File: src/rtl/fwd_source_tracker.sv
// Producer-side operand-forwarding tracker: shadows EX/MEM/WB destination info,
// flags load-use hazards and counts the stall cycles they cost.
module fwd_source_tracker #(
   parameter int CNT_W = 16,
   parameter int REG_W = 5
) (
   input  logic             CLK,
   input  logic             RST,
   input  logic             pipe_en,
   input  logic             flush_ex,
   input  logic             id_valid,
   input  logic [REG_W-1:0] id_rs,
   input  logic [REG_W-1:0] id_rt,
   input  logic [REG_W-1:0] id_rw,
   input  logic             id_regwen,
   input  logic             id_memread,
   output logic [REG_W-1:0] rwMEM,
   output logic [REG_W-1:0] rwWB,
   output logic             regWENmem,
   output logic             regWENwb,
   output logic             load_stall,
   output logic [31:0]      busy_mask,
   output logic [CNT_W-1:0] stall_cnt
);

   typedef struct packed {
      logic             valid;
      logic             wen;
      logic             ld;
      logic [REG_W-1:0] rw;
   } stage_t;

   stage_t           ex_q, ex_d, mem_q, mem_d, wb_q, wb_d;
   logic [CNT_W-1:0] cnt_q, cnt_d;

   // flush_ex masks the hazard so a killed consumer never costs a stall cycle
   always_comb begin
      load_stall = id_valid & ~flush_ex & ex_q.valid & ex_q.wen & ex_q.ld &
                   ((ex_q.rw == id_rs) | (ex_q.rw == id_rt));
   end

   always_comb begin
      ex_d  = ex_q;
      mem_d = mem_q;
      wb_d  = wb_q;
      cnt_d = cnt_q;
      if (pipe_en) begin
         wb_d  = mem_q;
         mem_d = ex_q;
         if (flush_ex | load_stall | ~id_valid) begin
            ex_d = '0;
         end else begin
            ex_d.valid = 1'b1;
            ex_d.rw    = id_rw;
            ex_d.wen   = id_regwen & (id_rw != '0);
            ex_d.ld    = id_memread;
         end
         if (load_stall && (cnt_q != '1)) begin
            cnt_d = cnt_q + 1'b1;
         end
      end
   end

   always_ff @(posedge CLK or posedge RST) begin
      if (RST) begin
         ex_q  <= '0;
         mem_q <= '0;
         wb_q  <= '0;
         cnt_q <= '0;
      end else begin
         ex_q  <= ex_d;
         mem_q <= mem_d;
         wb_q  <= wb_d;
         cnt_q <= cnt_d;
      end
   end

   always_comb begin
      busy_mask = '0;
      for (int unsigned r = 1; r < 32; r++) begin
         if ((ex_q.valid  & ex_q.wen  & (ex_q.rw  == REG_W'(r))) |
             (mem_q.valid & mem_q.wen & (mem_q.rw == REG_W'(r))) |
             (wb_q.valid  & wb_q.wen  & (wb_q.rw  == REG_W'(r)))) begin
            busy_mask[r] = 1'b1;
         end
      end
   end

   assign rwMEM     = mem_q.rw;
   assign rwWB      = wb_q.rw;
   assign regWENmem = mem_q.valid & mem_q.wen;
   assign regWENwb  = wb_q.valid & wb_q.wen;
   assign stall_cnt = cnt_q;

endmodule
File: config.mk
export PLATFORM = asap7
export DESIGN_NAME = fwd_source_tracker
export DESIGN_NICKNAME = d
export VERILOG_FILES = /design/src/rtl/fwd_source_tracker.sv
export SDC_FILE = /design/constraint.sdc
export NUM_CORES = 1
export LEC_CHECK = 0
export BUFFER_PORTS_ARGS = -buffer_cell BUFx2_ASAP7_75t_R
export CAP_MARGIN = 20
export CORE_ASPECT_RATIO = 0.6
export CORE_MARGIN = 1
export CORE_UTILIZATION = 37
export CORNER = TC
export CTS_BUF_LIST = BUFx8_ASAP7_75t_R
export DETAILED_ROUTE_END_ITERATION = 6
export GPL_ROUTABILITY_DRIVEN = 0
export PLACE_DENSITY = 0.65
export SLEW_MARGIN = 20
export SYNTH_ARGS = -nofsm -noshare
export SYNTH_HDL_FRONTEND = slang
export SYNTH_SLANG_ARGS = --single-unit
File: constraint.sdc
# times in ps, capacitances in fF
create_clock -name CLK -period 390 [get_ports CLK]
set_clock_uncertainty 20 [all_clocks]
set_input_delay 19.5 -clock CLK [delete_from_list [all_inputs] [get_ports CLK]]
set_output_delay 19.5 -clock CLK [all_outputs]
set_load 5 [all_outputs]
File: asap7_excerpts/config.mk
# From asap7/config.mk (excerpt)
# A value set with ?= is a default, which the design's own settings replace.
export DONT_USE_CELLS          = *x1p*_ASAP7* *xp*_ASAP7*
export DONT_USE_CELLS          += SDF* ICG*
export PLACE_DENSITY ?= 0.60
export MIN_ROUTING_LAYER       ?= M2
export MIN_CLK_ROUTING_LAYER   ?= M4
export MAX_ROUTING_LAYER       ?= M7
File: asap7_excerpts/tech.lef
# From asap7/lef/asap7_tech_1x_201209.lef (excerpt)
LAYER M2
  TYPE ROUTING ;
  DIRECTION HORIZONTAL ;
  WIDTH 0.018 ;
  PITCH 0.045 0.036 ;
END M2
LAYER M3
  TYPE ROUTING ;
  DIRECTION VERTICAL ;
  PITCH 0.036 ;
  WIDTH 0.018 ;
END M3
LAYER M4
  TYPE ROUTING ;
  DIRECTION HORIZONTAL ;
  PITCH 0.048 ;
  WIDTH 0.024 ;
END M4
LAYER M5
  TYPE ROUTING ;
  DIRECTION VERTICAL ;
  PITCH 0.048 ;
  WIDTH 0.024 ;
END M5
LAYER M6
  TYPE ROUTING ;
  DIRECTION HORIZONTAL ;
  PITCH 0.064 ;
  WIDTH 0.032 ;
END M6
LAYER M7
  TYPE ROUTING ;
  DIRECTION VERTICAL ;
  PITCH 0.064 ;
  WIDTH 0.032 ;
  TYPE ROUTING ;
  DIRECTION VERTICAL ;
END M7
# From asap7/lef/asap7sc7p5t_28_R_1x_220121a.lef (excerpt)
SITE asap7sc7p5t
  CLASS CORE ;
  SIZE 0.054 BY 0.270 ;
END asap7sc7p5t
File: asap7_excerpts/setRC.tcl
# From asap7/setRC.tcl (excerpt)
# Resistance in kohm and capacitance in fF, per um of wire. Final timing uses extracted values instead.
set_layer_rc -layer M2 -resistance 4.62311E-02 -capacitance 1.84542E-01
set_layer_rc -layer M3 -resistance 3.63251E-02 -capacitance 1.53955E-01
set_layer_rc -layer M4 -resistance 2.03083E-02 -capacitance 1.89434E-01
set_layer_rc -layer M5 -resistance 1.93005E-02 -capacitance 1.71593E-01
set_layer_rc -layer M6 -resistance 1.18619E-02 -capacitance 1.76146E-01
set_layer_rc -layer M7 -resistance 1.25311E-02 -capacitance 1.47030E-01
set_wire_rc -signal -resistance 3.23151E-02 -capacitance 1.73323E-01
set_wire_rc -clock -resistance 5.13971E-02 -capacitance 1.44549E-01
File: asap7_excerpts/cells.lib
/* Excerpt of the cell library that the flow read, with its values unchanged. Cells: for some kinds
   of gate, the type with the most instances after synthesis of the first run. Some cells of the
   worst setup path after layout of the first run are included. Delay tables are given for some arcs
   of that path. The other tables are samples, cut to their first index points. All files have the
   units and conditions of the first. Everything else is left out. */
/* asap7/lib/NLDM/asap7sc7p5t_AO_RVT_TT_nldm_211120.lib.gz */
library (asap7sc7p5t_AO_RVT_TT_nldm_211120) {
  delay_model : table_lookup;
  capacitive_load_unit (1,ff);
  leakage_power_unit : "1pW";
  time_unit : "1ps";
  voltage_unit : "1V";
  input_threshold_pct_fall : 50;
  input_threshold_pct_rise : 50;
  nom_temperature : 25;
  nom_voltage : 0.7;
  output_threshold_pct_fall : 50;
  output_threshold_pct_rise : 50;
  slew_lower_threshold_pct_fall : 10;
  slew_lower_threshold_pct_rise : 10;
  slew_upper_threshold_pct_fall : 90;
  slew_upper_threshold_pct_rise : 90;
  operating_conditions (PVT_0P7V_25C) {
    process : 1;
    temperature : 25;
    voltage : 0.7;
  }
  power_lut_template (power_template_7x7_x1) {
    variable_1 : input_transition_time;
    variable_2 : total_output_net_capacitance;
  }
  cell (AO21x1_ASAP7_75t_R) {
    area : 0.08748;
    leakage_power () {
      value : 121.333;
    }
    pin (Y) {
      direction : output;
      function : "(A1 * A2) + (B)";
      internal_power () {
        related_pin : "B";
        when : "(!A1 * !A2)";
        rise_power (power_template_7x7_x1) {
          index_1 ("5, 10, 20");
          index_2 ("0.72, 1.44, 2.88");
          values ( \
            "0.101072, 0.105126, 0.108445", \
            "0.096912, 0.100737, 0.104178", \
            "0.092836, 0.0960597, 0.100402" \
          );
        }
      }
    }
    pin (A1) {
      direction : input;
      capacitance : 0.556025;
    }
    pin (A2) {
      direction : input;
      capacitance : 0.57002;
    }
    pin (B) {
      direction : input;
      capacitance : 0.570737;
    }
  }
}
/* asap7/lib/NLDM/asap7sc7p5t_INVBUF_RVT_TT_nldm_220122.lib.gz */
library (asap7sc7p5t_INVBUF_RVT_TT_nldm_211120) {
  lu_table_template (delay_template_7x7_x1) {
    variable_1 : input_net_transition;
    variable_2 : total_output_net_capacitance;
  }
  cell (BUFx3_ASAP7_75t_R) {
    area : 0.08748;
    pin (Y) {
      direction : output;
      function : "A";
      timing () {
        related_pin : "A";
        timing_sense : positive_unate;
        timing_type : combinational;
        cell_fall (delay_template_7x7_x1) {
          index_1 ("5, 10, 20, 40, 80, 160, 320");
          index_2 ("1.44, 2.88, 5.76, 11.52, 23.04, 46.08, 92.16");
          values ( \
            "16.6395, 18.8667, 22.6254, 29.2754, 41.9648, 67.0208, 116.975", \
            "18.3329, 20.5664, 24.3236, 30.9962, 43.6936, 68.7655, 118.733", \
            "22.0225, 24.2364, 27.9728, 34.4761, 47.1618, 72.2073, 122.171", \
            "28.2286, 30.5576, 34.4179, 41.1153, 53.6814, 78.6843, 128.637", \
            "36.802, 39.3076, 43.3931, 50.3196, 63.009, 88.0221, 137.98", \
            "48.5232, 51.374, 55.7983, 62.9923, 75.8811, 100.929, 150.946", \
            "64.3952, 67.6884, 72.6856, 80.5673, 93.6845, 118.575, 168.232" \
          );
        }
      }
    }
    pin (A) {
      direction : input;
      capacitance : 0.62959;
    }
  }
  cell (INVx1_ASAP7_75t_R) {
    area : 0.04374;
    leakage_power () {
      value : 51.1588;
    }
    pin (Y) {
      direction : output;
      function : "!A";
    }
    pin (A) {
      direction : input;
      capacitance : 0.619928;
    }
  }
}
/* asap7/lib/NLDM/asap7sc7p5t_SEQ_RVT_TT_nldm_220123.lib */
library (asap7sc7p5t_SEQ_RVT_TT_nldm_220123) {
  power_lut_template (passive_power_template_7x1) {
    variable_1 : input_transition_time;
  }
  cell (DFFASRHQNx1_ASAP7_75t_R) {
    area : 0.37908;
    leakage_power () {
      value : 288.555;
    }
    pin (QN) {
      direction : output;
      function : "IQN";
    }
    pin (CLK) {
      direction : input;
      capacitance : 0.462899;
      internal_power () {
        when : "(!D * !RESETN * !SETN * !QN)";
        rise_power (passive_power_template_7x1) {
          index_1 ("5, 10");
          values ( \
            "0.267014, 0.264108" \
          );
        }
      }
    }
    pin (D) {
      direction : input;
      capacitance : 0.561679;
    }
    pin (RESETN) {
      direction : input;
      capacitance : 0.73979;
    }
    pin (SETN) {
      direction : input;
      capacitance : 1.07945;
    }
    ff (IQN,IQNN) {
      clear : "!SETN";
      clocked_on : "CLK";
      next_state : "!D";
      preset : "!RESETN";
    }
  }
}
/* asap7/lib/NLDM/asap7sc7p5t_SIMPLE_RVT_TT_nldm_211120.lib.gz */
library (asap7sc7p5t_SIMPLE_RVT_TT_nldm_211120) {
  lu_table_template (delay_template_7x7_x1) {
    variable_1 : input_net_transition;
    variable_2 : total_output_net_capacitance;
  }
  cell (AND2x2_ASAP7_75t_R) {
    area : 0.08748;
    pin (Y) {
      direction : output;
      function : "(A * B)";
      timing () {
        related_pin : "A";
        timing_sense : positive_unate;
        timing_type : combinational;
        cell_rise (delay_template_7x7_x1) {
          index_1 ("5, 10, 20, 40, 80, 160, 320");
          index_2 ("1.44, 2.88, 5.76, 11.52, 23.04, 46.08, 92.16");
          values ( \
            "19.6216, 23.2398, 29.5261, 41.2692, 64.2117, 109.877, 201.055", \
            "20.8447, 24.452, 30.7625, 42.4974, 65.4453, 111.108, 202.296", \
            "23.1758, 26.7769, 33.0713, 44.8158, 67.7661, 113.436, 204.627", \
            "27.0086, 30.6699, 37.0588, 48.8393, 71.7961, 117.465, 208.665", \
            "32.5151, 36.3332, 42.7729, 54.6231, 77.6868, 123.309, 214.527", \
            "39.8193, 43.8073, 50.371, 62.3047, 85.3801, 131.204, 222.435", \
            "48.5292, 52.9211, 59.8554, 71.9447, 95.0165, 140.764, 232.079" \
          );
        }
      }
    }
    pin (A) {
      direction : input;
      capacitance : 0.483326;
    }
    pin (B) {
      direction : input;
      capacitance : 0.526322;
    }
  }
  cell (AND3x1_ASAP7_75t_R) {
    area : 0.08748;
    leakage_power () {
      value : 100.76;
    }
    pin (Y) {
      direction : output;
      function : "(A * B * C)";
    }
    pin (A) {
      direction : input;
      capacitance : 0.589755;
    }
    pin (B) {
      direction : input;
      capacitance : 0.553015;
    }
    pin (C) {
      direction : input;
      capacitance : 0.55229;
    }
  }
}
# ---- After elaboration in Yosys (flattened, before gate mapping)
# Index checks and enable logic that the tools add are counted.
dict set report classes {
  add_sub_neg 1
  n_eq_ne 96
  mux 32
  n_bitwise 169
  reduce_logical 3
}
# cell n
set ops {}
lappend ops {{5-bit equality test, second input constant} 48}
lappend ops {{5-bit by 4-bit equality test with 1-bit output, second input constant} 24}
lappend ops {{1-bit AND} 102}
lappend ops {{1-bit OR} 65}
lappend ops {{5-bit by 3-bit equality test with 1-bit output, second input constant} 12}
lappend ops {{1-bit two-way mux} 31}
lappend ops {{5-bit by 2-bit equality test with 1-bit output, second input constant} 6}
lappend ops {{16-bit by 1-bit adder with 16-bit output, second input constant} 1}
lappend ops {{16-bit != test, second input constant} 1}
lappend ops {{5-bit by 1-bit equality test with 1-bit output, second input constant} 3}
lappend ops {{5-bit equality test} 2}
lappend ops {{8-bit two-way mux} 1}
lappend ops {{5-bit nonzero test} 1}
lappend ops {{1-bit inverter} 2}
lappend ops {{2-bit AND reduction} 1}
lappend ops {{1-bit logical AND} 1}
dict set report word_totals {
  regBits 38
  input_bits 22
  wordCells 312
}

# ---- Depth between registers and ports, before layout
# Gate-level depths: netlist of the first run.
dict set report depth {
  word_depth 9
  ltp_mapped 8
  ltp_nobuf 5
}

# ---- Worst setup path after synthesis of the first run
# OpenSTA, ideal clock, no wires.
dict set report synth_timing {
  path_type {reg-to-reg}
  from {register ex_q[1] (netlist bit)}
  to {register cnt_q[4], in the netlist stall_cnt[4]}
  setup_ps 28.6
  arrival_ps 275.3
  path_slack_ps 66.1
  path_stages_with_launch 9
  period_less_slack_ps 323.9
  cell_sequence {DFFASRHQNx1 > BUFx6f > XOR2x2 > AND5x1 > OA21x2 > BUFx6f > BUFx12f > AND4x2 > XNOR2x1}
}
dict set report synth_via {
  elab_chain_cells 5
  elab_cells_between_ends 6
}
# element line_no
set synth_lines {}
lappend synth_lines {{from (decl)} 33} ;# stage_t ex_q, ex_d, mem_q, mem_d, wb_q, wb_d;
lappend synth_lines {{from (signal assigned)} 66} ;# ex_q <= '0;
lappend synth_lines {{from (signal assigned)} 71} ;# ex_q <= ex_d;
lappend synth_lines {{5-bit equality test} 39} ;# ((ex_q.rw == id_rs) | (ex_q.rw == id_rt));
lappend synth_lines {{1-bit OR *} 39}
lappend synth_lines {{1-bit AND *} 38} ;# load_stall = id_valid & ~flush_ex & ex_q.valid & ex_q.wen & ex_q.ld &
lappend synth_lines {{net load_stall} 21} ;# output logic load_stall,
lappend synth_lines {{1-bit logical AND *} 58} ;# if (load_stall && (cnt_q != '1)) begin
lappend synth_lines {{2-bit AND reduction (no source line) *} n/a}
lappend synth_lines {{to (signal assigned)} 74} ;# cnt_q <= cnt_d;
lappend synth_lines {{to (decl)} 34} ;# logic [CNT_W-1:0] cnt_q, cnt_d;
# The timed path passes the listed nets; every way through them passes the cells marked *.
# A chain may end at the register's enable or synchronous reset.

# ---- Worst setup path in the final report of the first run
dict set report layout_timing {
  from {register ex_q[0] (netlist bit)}
  to {output busy_mask[29]}
}
dict set report layout_via {
  elab_chain_cells 5
}
# element line_no
set layout_lines {}
lappend layout_lines {{5-bit equality test} 81} ;# if ((ex_q.valid & ex_q.wen & (ex_q.rw == REG_W'(r))) |
lappend layout_lines {{1-bit AND} 81}
lappend layout_lines {{1-bit OR} 81}
lappend layout_lines {{1-bit OR} 82} ;# (mem_q.valid & mem_q.wen & (mem_q.rw == REG_W'(r))) |
lappend layout_lines {{1-bit two-way mux} 81}
lappend layout_lines {{to (decl)} 22} ;# output logic [31:0] busy_mask,
# No other way between the ends.

# ---- The excerpt's cells in the synthesized netlist of the first run
# lib_cell n area_um2
set synth_cells_by_type {}
lappend synth_cells_by_type {INVx1 45 1.968}
lappend synth_cells_by_type {DFFASRHQNx1 38 14.405}
lappend synth_cells_by_type {AO21x1 31 2.712}
lappend synth_cells_by_type {AND3x1 25 2.187}
lappend synth_cells_by_type {AND2x2 16 1.400}
lappend synth_cells_by_type {BUFx3 4 0.350}
lappend synth_cells_by_type {{other types (27)} 159 18.079}
lappend synth_cells_by_type {{all cells} 318 41.101}

# ---- Worst setup path after layout of the first run, arc by arc
# Extracted parasitics: loads include the wires, and delays are computed at the effective capacitance, not at the whole load.
dict set report layout_path_start {
  path_type {reg-to-output}
  launch_clk_at_ps 47.6
}
# lib_cell pins edges wire_delay_in_ps input_transition_ps fanout load_cap_fF cell_delay_ps
set layout_arcs {}
lappend layout_arcs {DFFASRHQNx1 CLK->QN rise->fall 0.0 16.1 3 3.48 73.7}
lappend layout_arcs {BUFx3 A->Y fall->fall 0.2 43.0 9 7.86 36.9}
lappend layout_arcs {INVx1 A->Y fall->rise 0.3 24.4 4 2.56 21.2}
lappend layout_arcs {AND2x2 A->Y rise->rise 0.2 28.2 5 3.69 29.9}
lappend layout_arcs {AND3x1 C->Y rise->rise 0.7 22.3 4 2.82 36.1}
lappend layout_arcs {AO32x1 B1->Y rise->rise 0.4 32.1 1 0.74 31.0}
lappend layout_arcs {AO21x1 B->Y rise->rise 0.1 14.8 1 0.84 17.4}
lappend layout_arcs {BUFx2 A->Y rise->rise 0.1 13.0 1 5.27 27.9}
dict set report layout_path_end {
  arrival_ps 324.4
  required_time_ps 350.5
  path_slack_ps 26.1
}

==> results of run 1 <==
cells by family (layout without fill, tap and decap cells):
family,Yosys count,count (layout),share of synthesized area
and+or+nand+nor,97,97,0.2249
DFF,38,38,0.3505
buffers and inverters,72,155,0.1078
other,2,39,0.002128
xor gates and xnor gates,24,24,0.09649
AOI/OAI and AO/OA,85,85,0.2182
flip-flops by register name, indices dropped and copies added (netlist names):
| register | flops |
|---|---|
| wb_q | 2 |
| rwWB | 5 |
| mem_q | 2 |
| stall_cnt | 16 |
| rwMEM | 5 |
| ex_q | 8 |
cells in the final DEF (no fill, tap or decap), drive strengths merged:
cell	netlist	routed
AO221	1	1
AO22	6	6
DFFASRHQN	38	38
OR2	1	1
TIELO	1	1
TIEHI	1	38
NAND2	14	14
AO222	1	1
AOI21	1	1
AO32	30	30
XOR2	10	10
NOR3	1	1
NOR2	13	13
OA21	15	15
AND3	25	25
AND2	16	16
AO21	31	31
BUF	27	108
INV	45	47
XNOR2	14	14
AND5	6	6
AND4	12	12
OR5	3	3
OR4	1	1
NAND3	1	1
OR3	4	4
cells in the mapped netlist, types with 6 or more instances:
cell type / number
AND3x1: 25
AO22x1: 6
AO21x1: 31
BUFx2: 18
NAND2x1: 14
INVx1: 45
AO32x1: 30
NOR2x1: 13
DFFASRHQNx1: 38
XOR2x2: 6
AND2x2: 16
XNOR2x2: 10
OA21x2: 15
AND4x2: 11
AND5x1: 6
what timing repair did:
| item | 4_1_cts | 5_1_grt |
|---|---|---|
| setup endpoints to repair | 0 | 0 |
| hold buffers | 16 | 0 |
| endpoints found under the hold margin | 21 | 0 |
worst max-delay path: cells and delay by family (launching register included):
kind | cells | cell delay, ps
buffers and inverters | 3 | 86
AOI/OAI and AO/OA | 2 | 48
DFF | 1 | 74
and+or+nand+nor | 2 | 66
area by class of cell:
| class | count | share of cell area |
|---|---|---|
| Tap cell | 58 | 0.03347 |
| Timing Repair Buffer | 103 | 0.1503 |
| Clock inverter | 2 | 0.002308 |
| Tie cell | 39 | 0.03376 |
| Sequential cell | 38 | 0.2851 |
| Multi-Input combinational cell | 206 | 0.4388 |
| Clock buffer | 5 | 0.01731 |
| Inverter | 45 | 0.03895 |
layer usage:
| metal | wire (um) | vias up |
|---|---|---|
| M7 | 0 | - |
| M5 | 37 | 0 |
| M2 | 473 | 1977 |
| M4 | 170 | 52 |
| M1 | - | 1305 |
| M3 | 436 | 367 |
| M6 | 0 | 0 |
worst paths after layout:
check,from,endpoint,slack (ps),depth (start not counted)
max,ex_q[0]$_DFFE_PP0P_,busy_mask[29],26,7
min,id_memread,ex_q[5]$_DFFE_PP0P_,7,4
max reg2reg,ex_q[2]$_DFFE_PP0P_,stall_cnt[3]$_DFFE_PP0P_,53,5
min reg2reg,stall_cnt[10]$_DFFE_PP0P_,stall_cnt[10]$_DFFE_PP0P_,42,1
max in group asynchronous,RST,mem_q[6]$_DFFE_PP0P_,231,5
min in group asynchronous,RST,stall_cnt[11]$_DFFE_PP0P_,15,4
stage by stage:
step                  util  setup slack, ps
finish              0.4762            26.11
global route        0.4762            14.56
CTS                 0.4762            30.44
detailed placement  0.4558            53.62
global placement    0.4558            58.59
floorplan                -            66.09
power by group through the flow:
stage | registers [mW] | logic (mW) | clock network, mW
after floorplan | 0.105 | 0.0635 | 0
after global placement | 0.108 | 0.0746 | 0
after detailed placement | 0.108 | 0.0746 | 0
after CTS | 0.106 | 0.0776 | 0.0860
after global routing | 0.107 | 0.0814 | 0.0902
final | 0.106 | 0.0786 | 0.0847
==> impl_metrics.py, run 1 <==
metrics = {
    "grt": {
        "grt_pass1_wl_um": 1679,
        "grt-busiest-layer": "M2",
        "grt_max_degree": 37,
        "grt_use_m3": 0.1320,
        "grt_use_m2": 0.2257,
        "use_m4": 0.03634,
        "grt_pass1_vias": 3208,
        "groute.usage.overall": 0.08388,
        "grt.overflow.total": 0,
    },
    "cts": {
        "numCtsBuffers": 5,
        "htreeDepth": 2,
        "tritoncts": "done",
        "cts-root-buf": "BUFx8",
        "cts.repair.resized": 0,
        "clk_latency_ps": 48,
        "cts_buffer_depth": 2,
        "cts_setup_buffers": 0,
        "clk_pin_slew_worst_paths_ps": 16,
        "cts.sinks": 38,
    },
    "layout": {
        "layout.nets": 460,
        "drive_above_1_share": 0.3881,
        "regArea_um2": 14.41,
        "diodes": 0,
        "multi_input_area_um2": 22.18,
        "syn2layout_area_growth_pct": 22.95,
        "nFillCells": 575,
        "design_area_um2": 50.53,
        "final_cell_count_no_fill": 496,
    },
    "route": {
        "dr.pass1.iters": 4,
        "viasPerCell": 7.462,
        "ant_nets": 0,
        "drc": 0,
        "routed_wl_um": 1118,
        "drtIter0Drc": 160,
        "post_drt_wl_per_cell_um": 2.254,
        "num_vias": 3701,
    },
    "sta": {
        "period_minus_slack_ps": 363.9,
        "maxSlewViolCount": 0,
        "max_freq_ghz": 2.748,
        "rsz0062_at_grt": "no",
        "fin_setup_tns_ps": 0,
        "fin_crit_sh": 0.9330,
        "finalHoldViolCount": 0,
        "slew_headroom": 0.5820,
        "holdWs_ps": 7.398,
        "tightest_slew_ps": 133.8,
        "setup_viol": 0,
    },
    "placed_design": {
        "dpl_cell_area_um2": 48.38,
        "portBuffers": 81,
        "hpwl_um": 856.1,
        "place_inst": 473,
    },
    "pwr": {
        "p_int_mw": 0.1721,
        "p_clk_frac": 0.314,
        "swShare": 0.3610,
        "ir_worst_vdd_mv": 2.042,
        "finalPower_mw": 0.2695,
        "leakagePower_nw": 43.29,
        "power_switching_mw": 0.09729,
        "combPwrFrac": 0.292,
        "power_frac_seq": 0.394,
        "p_per_area_nw_per_um2": 5332,
    },
    "floorplan": {
        "core-area_um2": 106.1,
        "die_w_um": 15.61,
        "die_y_um": 10.16,
        "initial_core_util": 0.3873,
        "ios": 83,
        "dieArea_um2": 158.6,
        "row_count": 29,
    },
    "worst_setup_path": {
        "path_max_fanout": 9,
        "cpPeakStageDelay_ps": 74,
        "arrival_ps": 324,
        "endpoint_kind": "primary output",
        "critPathLaunchType": "flip-flop",
        "cp.required_ps": 351,
        "slowest_stage": "DFFASRHQNx1",
        "path_cells": "BUFx3, INVx1, AND2x2, AND3x1, AO32x1, AO21x1, BUFx2",
        "path_class": "flip-flop to primary output",
    },
    "logic_synthesis": {
        "synth-main-ff-cell": "DFFASRHQNx1",
        "synth_top_area_cell": "DFFASRHQNx1",
        "netlist.area_leader.share": 0.3505,
        "ys_types": 33,
        "ys_ff_latch": 38,
        "netlist_top_cells_area": "DFFASRHQNx1 35%, AO32x1 8.5%, AO21x1 6.6%",
        "synth_seq_area_share": 0.3505,
        "yosys_warnings": 1,
        "syn_area_per_cell_um2": 0.1292,
        "synth_area_um2": 41.10,
        "synthArstFlopShare": 1.000,
        "syn_inst": 318,
    },
    "run_status": {
        "outcome": "finished clean",
    },
    "worst_hold_path": {
        "min_path_type": "primary input to flip-flop",
    },
    "flow_run": {
        "cap_violations": 0,
    },
}
No activity file was read; power rests on OpenSTA's default activity.
==> inputs of run 2 (changes only) <==
--- a/config.mk
+++ b/config.mk
@@ -14,7 +14,7 @@
 export CTS_BUF_LIST = BUFx8_ASAP7_75t_R
 export DETAILED_ROUTE_END_ITERATION = 6
 export GPL_ROUTABILITY_DRIVEN = 0
-export PLACE_DENSITY = 0.65
+export PLACE_DENSITY_LB_ADDON = 0.12
 export SLEW_MARGIN = 20
 export SYNTH_ARGS = -nofsm -noshare
 export SYNTH_HDL_FRONTEND = slang
==> impl_metrics.py, run 2 (synthesized netlist as in run 1, its figures left out) <==
metrics = {
    "run_status": {
        "outcome": "finished clean",
    },
    "cts": {
        "cts-root-buf": "BUFx8",
        "numCtsBuffers": 5,
        "cts_buffer_depth": 2,
        "htreeDepth": 2,
        "clk_latency_ps": 48,
        "cts_setup_buffers": 0,
        "tritoncts": "done",
        "cts.sinks": 38,
        "cts.repair.resized": 0,
        "clk_pin_slew_worst_paths_ps": 15,
    },
    "sta": {
        "rsz0062_at_grt": "no",
        "slew_headroom": 0.6072,
        "setup_viol": 0,
        "finalHoldViolCount": 0,
        "fin_crit_sh": 0.9294,
        "period_minus_slack_ps": 362.5,
        "maxSlewViolCount": 0,
        "max_freq_ghz": 2.759,
        "layout_setup_ws_ps": 27.52,
        "tightest_slew_ps": 125.7,
        "fin_setup_tns_ps": 0,
    },
    "route": {
        "ant_nets": 0,
        "drtIter0Drc": 169,
        "post_drt_wl_per_cell_um": 2.284,
        "num_vias": 3616,
        "drc": 0,
        "routed_wl_um": 1133,
        "dr.pass1.iters": 4,
        "viasPerCell": 7.290,
    },
    "placed_design": {
        "hpwl_um": 865.6,
        "dp_slack_ps": 54.03,
        "portBuffers": 81,
        "dpl_cell_area_um2": 48.46,
        "place_inst": 474,
    },
    "grt": {
        "grt_pass1_vias": 3115,
        "grt_max_degree": 39,
        "grt_pass1_wl_um": 1721,
        "groute.usage.overall": 0.08694,
        "grt.overflow.total": 0,
    },
    "layout": {
        "syn2layout_area_growth_pct": 22.92,
        "layout.cells.most_common": "BUFx2",
        "diodes": 0,
        "multi_input_area_um2": 22.18,
        "final_cell_count_no_fill": 496,
        "drive_above_1_share": 0.3836,
        "final_cell_mix": "96 x BUFx2, 47 x INVx1, 38 x DFFASRHQNx1, 38 x TIEHIx1, 31 x AO21x1",
        "largest_reg_flops": 16,
        "nFillCells": 590,
        "design_area_um2": 50.52,
        "regArea_um2": 14.41,
        "layout.nets": 460,
    },
    "worst_setup_path": {
        "path_class": "flip-flop to primary output",
        "arrival_ps": 323,
        "endpoint_kind": "primary output",
        "path_max_fanout": 8,
        "critPathLaunchType": "flip-flop",
        "cp.required_ps": 351,
        "rrSetupSlack_ps": 55,
    },
    "floorplan": {
        "die_y_um": 10.16,
        "initial_core_util": 0.3873,
        "ios": 83,
        "row_count": 29,
        "die_w_um": 15.61,
        "dieArea_um2": 158.6,
        "core-area_um2": 106.1,
    },
    "pwr": {
        "ir_worst_vdd_mv": 1.980,
        "p_per_area_nw_per_um2": 5321,
        "leakagePower_nw": 43.37,
    },
    "flow_run": {
        "cap_violations": 0,
    },
    "worst_hold_path": {
        "min_path_type": "primary input to asynchronous set/reset pin",
    },
}
## run 2: cell types whose count changed in the layout (fill, tap and decap cells not counted)
| cell | change |
|---|---|
| INVx1 | +2 |
| BUFx3 | +1 |
| INVx2 | -2 |
| BUFx2 | -1 |
## run 2: path summary, 6_finish.rpt
path	from	cells after the start	end
max	ex_q[1]$_DFFE_PP0P_	7	busy_mask[18]
min	RST	4	ex_q[5]$_DFFE_PP0P_
max reg2reg	ex_q[2]$_DFFE_PP0P_	5	stall_cnt[3]$_DFFE_PP0P_
min reg2reg	stall_cnt[5]$_DFFE_PP0P_	1	stall_cnt[5]$_DFFE_PP0P_
max in group asynchronous	RST	4	stall_cnt[0]$_DFFE_PP0P_
min in group CLK	id_memread	4	ex_q[5]$_DFFE_PP0P_
## run 2: critical path: stages, from the launching register on
cell and delay (ps):
DFFASRHQNx1 71, BUFx3 34, INVx1 24, AND2x2 32, AND3x1 37, AO32x1 32, AO21x1 16, BUFx2 27
## run 2: power breakdown
group / leakage, nW / internal (mW) / switching (mW) / total, mW
Clock: 1.24 / 0.0447 / 0.0395 / 0.0841
Combinational: 35.2 / 0.0301 / 0.0484 / 0.0785
Sequential: 6.89 / 0.0971 / 0.00910 / 0.106
Total: 43.4 / 0.172 / 0.0970 / 0.269
## run 2: per-stage QoR
step / power, mW / utilization / hold slack, ps
global placement: 0.1834 / 0.4567 / 24.38
finish: 0.2688 / 0.4760 / 3.496
global route: 0.2772 / 0.4760 / 5.861
CTS: 0.2686 / 0.4760 / 5.564
detailed placement: 0.1832 / 0.4567 / 23.96
floorplan: 0.1682 / - / 6.901
## run 2: final cells by class
class / count / share of cell area
clock buffers: 5 / 0.01732
flip-flops and latches: 38 / 0.2851
inverters: 45 / 0.03896
repair buffers: 103 / 0.1506
well taps: 58 / 0.03348
clock inverters: 2 / 0.001732
tie cells: 39 / 0.03377
multi-input cells: 206 / 0.4390
## run 2: per-layer routing
layer | vias to the layer above | GRT usage | wire length (um)
M1 | 1308 | - | -
M2 | 1932 | 0.2454 | 511
M3 | 324 | 0.1239 | 415
M4 | 52 | 0.04178 | 170
M5 | 0 | 0.01819 | 36
M6 | 0 | 0 | 0
M7 | - | 0 | 0
## run 2: timing repair
action                                  CTS  global route
endpoints found under the setup margin    0             0
hold endpoints to repair                 45             0
hold buffers                             15             0
